### src/rtl/lsu_bus_master.sv
// ---------------------------------------------------------------------------
// lsu_bus_master
//   Load/store unit bus master. Accepts one memory operation at a time from
//   decode, computes the effective address, checks alignment, runs a single
//   request/acknowledge transfer on the memory bus with a timeout, and writes
//   extracted load data back to the register file.
//
// Ports
//   clk, reset_n                 clock, asynchronous active-low reset
//   issue_valid / issue_ready    decode handshake (ready only when idle)
//   flush                        blocks acceptance of the offered operation
//   operation_con, src1_value,
//   src2_value, imm, rd          operation code, base, store data, offset, dest
//   mem_req/we/addr/be/wdata     bus request (word address, byte enables)
//   mem_ack, mem_rdata           bus completion and read data
//   write_req/addr/data          register writeback
//   exc_misaligned, exc_timeout  one-cycle exception pulses
// ---------------------------------------------------------------------------
module lsu_bus_master #(
    parameter int unsigned TIMEOUT_CYCLES = 16,
    parameter logic [5:0]  OP_LB  = 6'd11,
    parameter logic [5:0]  OP_LH  = 6'd12,
    parameter logic [5:0]  OP_LW  = 6'd13,
    parameter logic [5:0]  OP_LBU = 6'd14,
    parameter logic [5:0]  OP_LHU = 6'd15,
    parameter logic [5:0]  OP_SB  = 6'd16,
    parameter logic [5:0]  OP_SH  = 6'd17,
    parameter logic [5:0]  OP_SW  = 6'd18
) (
    input  logic        clk,
    input  logic        reset_n,
    input  logic        issue_valid,
    output logic        issue_ready,
    input  logic        flush,
    input  logic [5:0]  operation_con,
    input  logic [31:0] src1_value,
    input  logic [31:0] src2_value,
    input  logic [31:0] imm,
    input  logic [4:0]  rd,
    output logic        mem_req,
    output logic        mem_we,
    output logic [29:0] mem_addr,
    output logic [3:0]  mem_be,
    output logic [31:0] mem_wdata,
    input  logic        mem_ack,
    input  logic [31:0] mem_rdata,
    output logic        write_req,
    output logic [4:0]  write_addr,
    output logic [31:0] write_data,
    output logic        exc_misaligned,
    output logic        exc_timeout
);

    typedef enum logic [1:0] {IDLE, REQ, WB} state_t;

    localparam int unsigned CW = $clog2(TIMEOUT_CYCLES + 1);
    localparam logic [CW-1:0] CNT_LAST = CW'(TIMEOUT_CYCLES - 1);

    state_t        state_q, state_d;
    logic [CW-1:0] cnt_q, cnt_d;
    logic [5:0]    op_q, op_d;
    logic [4:0]    rd_q, rd_d;
    logic [1:0]    ea_lo_q, ea_lo_d;
    logic          issue_ready_q, issue_ready_d;
    logic          mem_req_q, mem_req_d;
    logic          mem_we_q, mem_we_d;
    logic [29:0]   mem_addr_q, mem_addr_d;
    logic [3:0]    mem_be_q, mem_be_d;
    logic [31:0]   mem_wdata_q, mem_wdata_d;
    logic          write_req_q, write_req_d;
    logic [4:0]    write_addr_q, write_addr_d;
    logic [31:0]   write_data_q, write_data_d;
    logic          exc_mis_q, exc_mis_d;
    logic          exc_to_q, exc_to_d;

    logic [31:0] ea;
    logic        op_byte, op_half, op_word, op_store, op_known, misaligned, accept;
    logic [3:0]  be_new;
    logic [31:0] wdata_new;
    logic [7:0]  ld_byte;
    logic [15:0] ld_half;
    logic [31:0] ld_value;
    logic        pend_load;

    // Decode of the offered operation (current inputs).
    always_comb begin
        ea        = src1_value + imm;
        op_byte   = (operation_con == OP_LB) || (operation_con == OP_LBU) || (operation_con == OP_SB);
        op_half   = (operation_con == OP_LH) || (operation_con == OP_LHU) || (operation_con == OP_SH);
        op_word   = (operation_con == OP_LW) || (operation_con == OP_SW);
        op_store  = (operation_con == OP_SB) || (operation_con == OP_SH) || (operation_con == OP_SW);
        op_known  = op_byte || op_half || op_word;
        misaligned = (op_half && ea[0]) || (op_word && (ea[1:0] != 2'b00));
        accept    = issue_valid && issue_ready_q && !flush && op_known;

        // Loads always enable the whole word; lanes are picked on return.
        be_new    = 4'b1111;
        wdata_new = src2_value;
        if (op_store && op_byte) begin
            be_new    = 4'b0001 << ea[1:0];
            wdata_new = {4{src2_value[7:0]}};
        end else if (op_store && op_half) begin
            be_new    = ea[1] ? 4'b1100 : 4'b0011;
            wdata_new = {2{src2_value[15:0]}};
        end
    end

    // Extraction of the returning load word using the latched address lanes.
    always_comb begin
        case (ea_lo_q)
            2'd0:    ld_byte = mem_rdata[7:0];
            2'd1:    ld_byte = mem_rdata[15:8];
            2'd2:    ld_byte = mem_rdata[23:16];
            default: ld_byte = mem_rdata[31:24];
        endcase
        ld_half = ea_lo_q[1] ? mem_rdata[31:16] : mem_rdata[15:0];
        if (op_q == OP_LB)       ld_value = {{24{ld_byte[7]}}, ld_byte};
        else if (op_q == OP_LBU) ld_value = {24'd0, ld_byte};
        else if (op_q == OP_LH)  ld_value = {{16{ld_half[15]}}, ld_half};
        else if (op_q == OP_LHU) ld_value = {16'd0, ld_half};
        else                     ld_value = mem_rdata;
        pend_load = (op_q == OP_LB) || (op_q == OP_LBU) || (op_q == OP_LH) ||
                    (op_q == OP_LHU) || (op_q == OP_LW);
    end

    // Next-state logic.
    always_comb begin
        // NOTE: every target gets a hold/default value first so no path through the case infers a latch.
        state_d      = state_q;
        cnt_d        = cnt_q;
        op_d         = op_q;
        rd_d         = rd_q;
        ea_lo_d      = ea_lo_q;
        mem_req_d    = mem_req_q;
        mem_we_d     = mem_we_q;
        mem_addr_d   = mem_addr_q;
        mem_be_d     = mem_be_q;
        mem_wdata_d  = mem_wdata_q;
        write_addr_d = write_addr_q;
        write_data_d = write_data_q;
        write_req_d  = 1'b0;
        exc_mis_d    = 1'b0;
        exc_to_d     = 1'b0;

        case (state_q)
            IDLE: begin
                if (accept) begin
                    if (misaligned) begin
                        exc_mis_d = 1'b1;
                    end else begin
                        state_d     = REQ;
                        cnt_d       = '0;
                        op_d        = operation_con;
                        rd_d        = rd;
                        ea_lo_d     = ea[1:0];
                        mem_req_d   = 1'b1;
                        mem_we_d    = op_store;
                        mem_addr_d  = ea[31:2];
                        mem_be_d    = be_new;
                        mem_wdata_d = wdata_new;
                    end
                end
            end
            REQ: begin
                // An ack in the final counted cycle takes priority over the timeout.
                if (mem_ack) begin
                    mem_req_d = 1'b0;
                    if (pend_load) begin
                        state_d = WB;
                        if (rd_q != 5'd0) begin
                            write_req_d  = 1'b1;
                            write_addr_d = rd_q;
                            write_data_d = ld_value;
                        end
                    end else begin
                        state_d = IDLE;
                    end
                end else if (cnt_q == CNT_LAST) begin
                    mem_req_d = 1'b0;
                    exc_to_d  = 1'b1;
                    state_d   = IDLE;
                end else begin
                    cnt_d = cnt_q + 1'b1;
                end
            end
            WB:      state_d = IDLE;
            default: state_d = IDLE;
        endcase

        issue_ready_d = (state_d == IDLE);
    end

    // NOTE: all state is updated with non-blocking assignments so every flop samples pre-edge values.
    always_ff @(posedge clk or negedge reset_n) begin
        if (!reset_n) begin
            state_q       <= IDLE;
            cnt_q         <= '0;
            op_q          <= '0;
            rd_q          <= '0;
            ea_lo_q       <= '0;
            issue_ready_q <= 1'b1;
            mem_req_q     <= 1'b0;
            mem_we_q      <= 1'b0;
            mem_addr_q    <= '0;
            mem_be_q      <= '0;
            mem_wdata_q   <= '0;
            write_req_q   <= 1'b0;
            write_addr_q  <= '0;
            write_data_q  <= '0;
            exc_mis_q     <= 1'b0;
            exc_to_q      <= 1'b0;
        end else begin
            state_q       <= state_d;
            cnt_q         <= cnt_d;
            op_q          <= op_d;
            rd_q          <= rd_d;
            ea_lo_q       <= ea_lo_d;
            issue_ready_q <= issue_ready_d;
            mem_req_q     <= mem_req_d;
            mem_we_q      <= mem_we_d;
            mem_addr_q    <= mem_addr_d;
            mem_be_q      <= mem_be_d;
            mem_wdata_q   <= mem_wdata_d;
            write_req_q   <= write_req_d;
            write_addr_q  <= write_addr_d;
            write_data_q  <= write_data_d;
            exc_mis_q     <= exc_mis_d;
            exc_to_q      <= exc_to_d;
        end
    end

    assign issue_ready    = issue_ready_q;
    assign mem_req        = mem_req_q;
    assign mem_we         = mem_we_q;
    assign mem_addr       = mem_addr_q;
    assign mem_be         = mem_be_q;
    assign mem_wdata      = mem_wdata_q;
    assign write_req      = write_req_q;
    assign write_addr     = write_addr_q;
    assign write_data     = write_data_q;
    assign exc_misaligned = exc_mis_q;
    assign exc_timeout    = exc_to_q;

endmodule

### config.mk
export PLATFORM = ihp-sg13g2
export DESIGN_NAME = lsu_bus_master
export DESIGN_NICKNAME = d
export VERILOG_FILES = /design/src/rtl/lsu_bus_master.sv
export SDC_FILE = /design/constraint.sdc
export NUM_CORES = 1
export LEC_CHECK = 0
export ABC_AREA = 1
export ABC_CLOCK_PERIOD_IN_PS = 5200
export BUFFER_PORTS_ARGS = -buffer_cell sg13g2_buf_2
export CELL_PAD_IN_SITES_DETAIL_PLACEMENT = 1
export CELL_PAD_IN_SITES_GLOBAL_PLACEMENT = 2
export CORE_UTILIZATION = 34
export CTS_CLUSTER_SIZE = 7
export DETAILED_ROUTE_END_ITERATION = 7
export PLACE_DENSITY_LB_ADDON = 0.15
export SETUP_SLACK_MARGIN = 0.5
export SLEW_MARGIN = 30
export SYNTH_ARGS = -nofsm -noshare
export SYNTH_HDL_FRONTEND = slang
export SYNTH_SLANG_ARGS = --single-unit
### constraint.sdc
create_clock -name clk -period 5.2 [get_ports clk]
set_input_delay 0.52 -clock clk [delete_from_list [all_inputs] [get_ports clk]]
set_output_delay 0.52 -clock clk [all_outputs]
set_load 0.1 [all_outputs]
==> results.yml <==
global_routing:
  grt_pass1_vias: 8138
  grt_max_degree: 17
  grt_antenna_before_repair: 0
  grtUsageTotal_pct: 8.646
  grt_overflow: 0
  grt_pass1_wl_um: 54870
drt:
  wl_per_cell_um: 27.54
  vias_per_cell: 5.623
  drc: 0
  dr_wl_metal3_um: 16910
  ant_nets: 0
  wl_metal4_um: 299
  first_pass_iters: 4
  vias: 7378
  wl_metal2_um: 18910
  routed_wirelength_um: 36130
  first_iter_violations: 226
clock_tree:
  post-cts-setup-buffers: 0
  clk_pin_slew_ns: 0.03
  htreeDepth: 5
  ctsResizeCount: 0
  cts.path.max_buffers: 3
  cts_tree: "built"
  postCtsHoldBufs: 0
  clk_latency_ns: 0.38
  root_buffer: "buf_8"
  clock_sinks: 129
  cts_buffers: 49
critical_path:
  worst-path-buf-inv: 8
  crit_family: "buffers and inverters"
  cp.required_ns: 5.45
  cp_common_cell: "buf_1"
  crit_arrival_ns: 2.72
  path_max_fanout: 8
  slowest_delay_ns: 0.32
  setup.worst_path.start_class: "flop"
  cp-end-kind: "flop"
  path_class: "reg2reg"
  cp_slowest_cell: "a21oi_1"
  rr_startpoint: "op_q[4]"
  critical_path.startpoint: "op_q[4]"
  path_cells: "nor2_1 -> nand2_1 -> nor2_1 -> nand3b_1 -> inv_1 -> a21oi_1 -> inv_2 -> nor2_1 -> o21ai_1 -> nand2_1 -> inv_1 -> nand2_1 -> buf_1 -> buf_1 -> buf_1 -> buf_1 -> buf_1 -> nand2_1 -> o21ai_1"
  r2r_slack_ns: 2.72
floorplanning:
  die_width_um: 234.5
  coreArea_um2: 39150
  num_tap_cells: 0
  chipHeight_um: 234.5
  io_pins: 253
  dieArea_um2: 54980
  rows: 52
  initial_core_util_pct: 34.55
synth:
  avgSynthCellArea_um2: 13.89
  synth_cells: 974
  synth_nets: 1118
  synth_seq_cells: 129
  yosys-top-cells-area: "dfrbpq_1 47%, nand2_1 8.2%, a21oi_1 8.1%"
  ys_warn_count: 1
  syn_area_um2: 13530
  ys_seq_area_share_pct: 46.72
  yosysTopAreaCell: "dfrbpq_1"
  synth_cell_types: 34
  synth_top_area_share_pct: 46.72
placed_design:
  pre_cts_slack_ns: 2.325
  routabilityCongestion: 0.5298
  portBuffers: 252
  place_hpwl_um: 30240
timing:
  hold_violations: 0
  tightest_slew_ns: 0.4007
  fin_tns_setup_ns: 0
  fmax_mhz: 403.8
  slew_headroom_pct: 84.02
  setup_slack_ns: 2.724
  period_minus_slack_ns: 2.476
  fin_skew_ns: 0.01997
  drv_fanout: 1
  rsz0062_at_grt: "no"
  finalSetupViolCount: 0
  final_max_slew_viol_count: 0
  fin_crit_sh_pct: 47.62
layout:
  finalNetCount: 1457
  layout_commonest_cell: "buf_2"
  drive_gt1_share_pct: 26.37
  area_growth_pct: 29.68
  fillCellCount: 2847
  n_antenna_cell: 0
  final_cell_mix: "252 x buf_2, 152 x nand2_1, 141 x nor2_1"
run_status:
  violations: "fanout limit"
  outcome: "finished with violations"
pwr:
  total_power_uw: 4559
  p_per_area_nw_per_um2: 259.9
  leakage_uw: 1.337
  ir_drop_mv: 5.679
job:
  cap_violations: 0
min_path:
  min_from: "cnt_q[4]"
  hp-class: "reg2reg"
-- metrics by stage --
stage / hold slack (ns) / area [um2] / utilization, % / instances
2_1_floorplan: 0.2488 / 13530 / - / 974
5_1_grt: 0.2779 / 17540 / 44.81 / 1312
3_3_place_gp: 0.2687 / 16030 / 40.95 / 1262
6_report: 0.2723 / 17540 / 44.81 / 1312
3_5_place_dp: 0.2665 / 16030 / 40.95 / 1262
4_1_cts: 0.2742 / 17540 / 44.81 / 1312
-- routing by layer --
| layer | vias to the layer above | share of wire [%] | track usage [%] |
|---|---|---|---|
| Metal1 | 3936 | - | - |
| Metal2 | 3382 | 52 | 20.29 |
| Metal3 | 58 | 47 | 14.68 |
| Metal4 | 2 | 0.83 | 0.1265 |
| Metal5 | - | 0.019 | 0 |
-- where the power goes --
part | internal [uW] | switching (uW)
Combinational | 315 | 1150
Sequential | 1710 | 104
Clock | 911 | 374
Total | 2930 | 1630
-- final cells by class --
class / count / area [um2] / share of cell area, %
clock buffers: 49 / 1504 / 8.574
clock inverters: 1 / 5.443 / 0.03103
inverters: 116 / 638.7 / 3.641
multi-input cells: 693 / 6267 / 35.72
flip-flops and latches: 129 / 6320 / 36.02
repair buffers: 324 / 2809 / 16.01
-- cell families (layout without fill, tap and decap cells) --
| family | Yosys count | after routing | synth area share (%) |
|---|---|---|---|
| flops | 129 | 129 | 46.72 |
| compound gates | 237 | 237 | 16.80 |
| mux | 10 | 10 | 1.341 |
| simple gates | 415 | 415 | 24.85 |
| buf+inv | 152 | 490 | 6.961 |
| xor+xnor | 31 | 31 | 3.326 |
-- synthesized netlist by cell type --
master	instances
a22oi_1	15
and3_1	3
a21oi_2	1
a21oi_1	121
inv_4	1
buf_2	10
buf_4	1
mux2_1	10
nor2_2	1
a21o_1	10
nand2_1	152
nor4_1	3
buf_8	1
nor2b_1	10
or2_1	10
nand2_2	34
nor3_1	5
buf_1	24
nor2b_2	1
and2_1	5
xor2_1	13
inv_1	114
nand3_1	20
nand2b_1	17
nand2b_2	5
nor2_1	141
or2_2	1
nand4_1	5
o21ai_1	80
a221oi_1	10
xnor2_1	18
nand3b_1	2
dfrbpq_1	129
inv_2	1
-- state kept, by name (all words and copies together) (netlist names) --
signal          count
mem_wdata          32
write_data         32
mem_addr           30
op_q                6
cnt_q               5
rd_q                5
write_addr          5
mem_be              4
ea_lo_q             2
state_q             2
exc_misaligned      1
exc_timeout         1
issue_ready         1
mem_req             1
mem_we              1
write_req           1
-- worst paths after layout --
check,end,cells past startpoint
min in group asynchronous,mem_addr[9],1
max in group asynchronous,mem_wdata[0],6
setup / recovery,write_data[2],19
hold / removal,exc_timeout,1
setup reg to reg,write_data[2],19
hold reg to reg,exc_timeout,1
(Power assumes the default switching activity.)
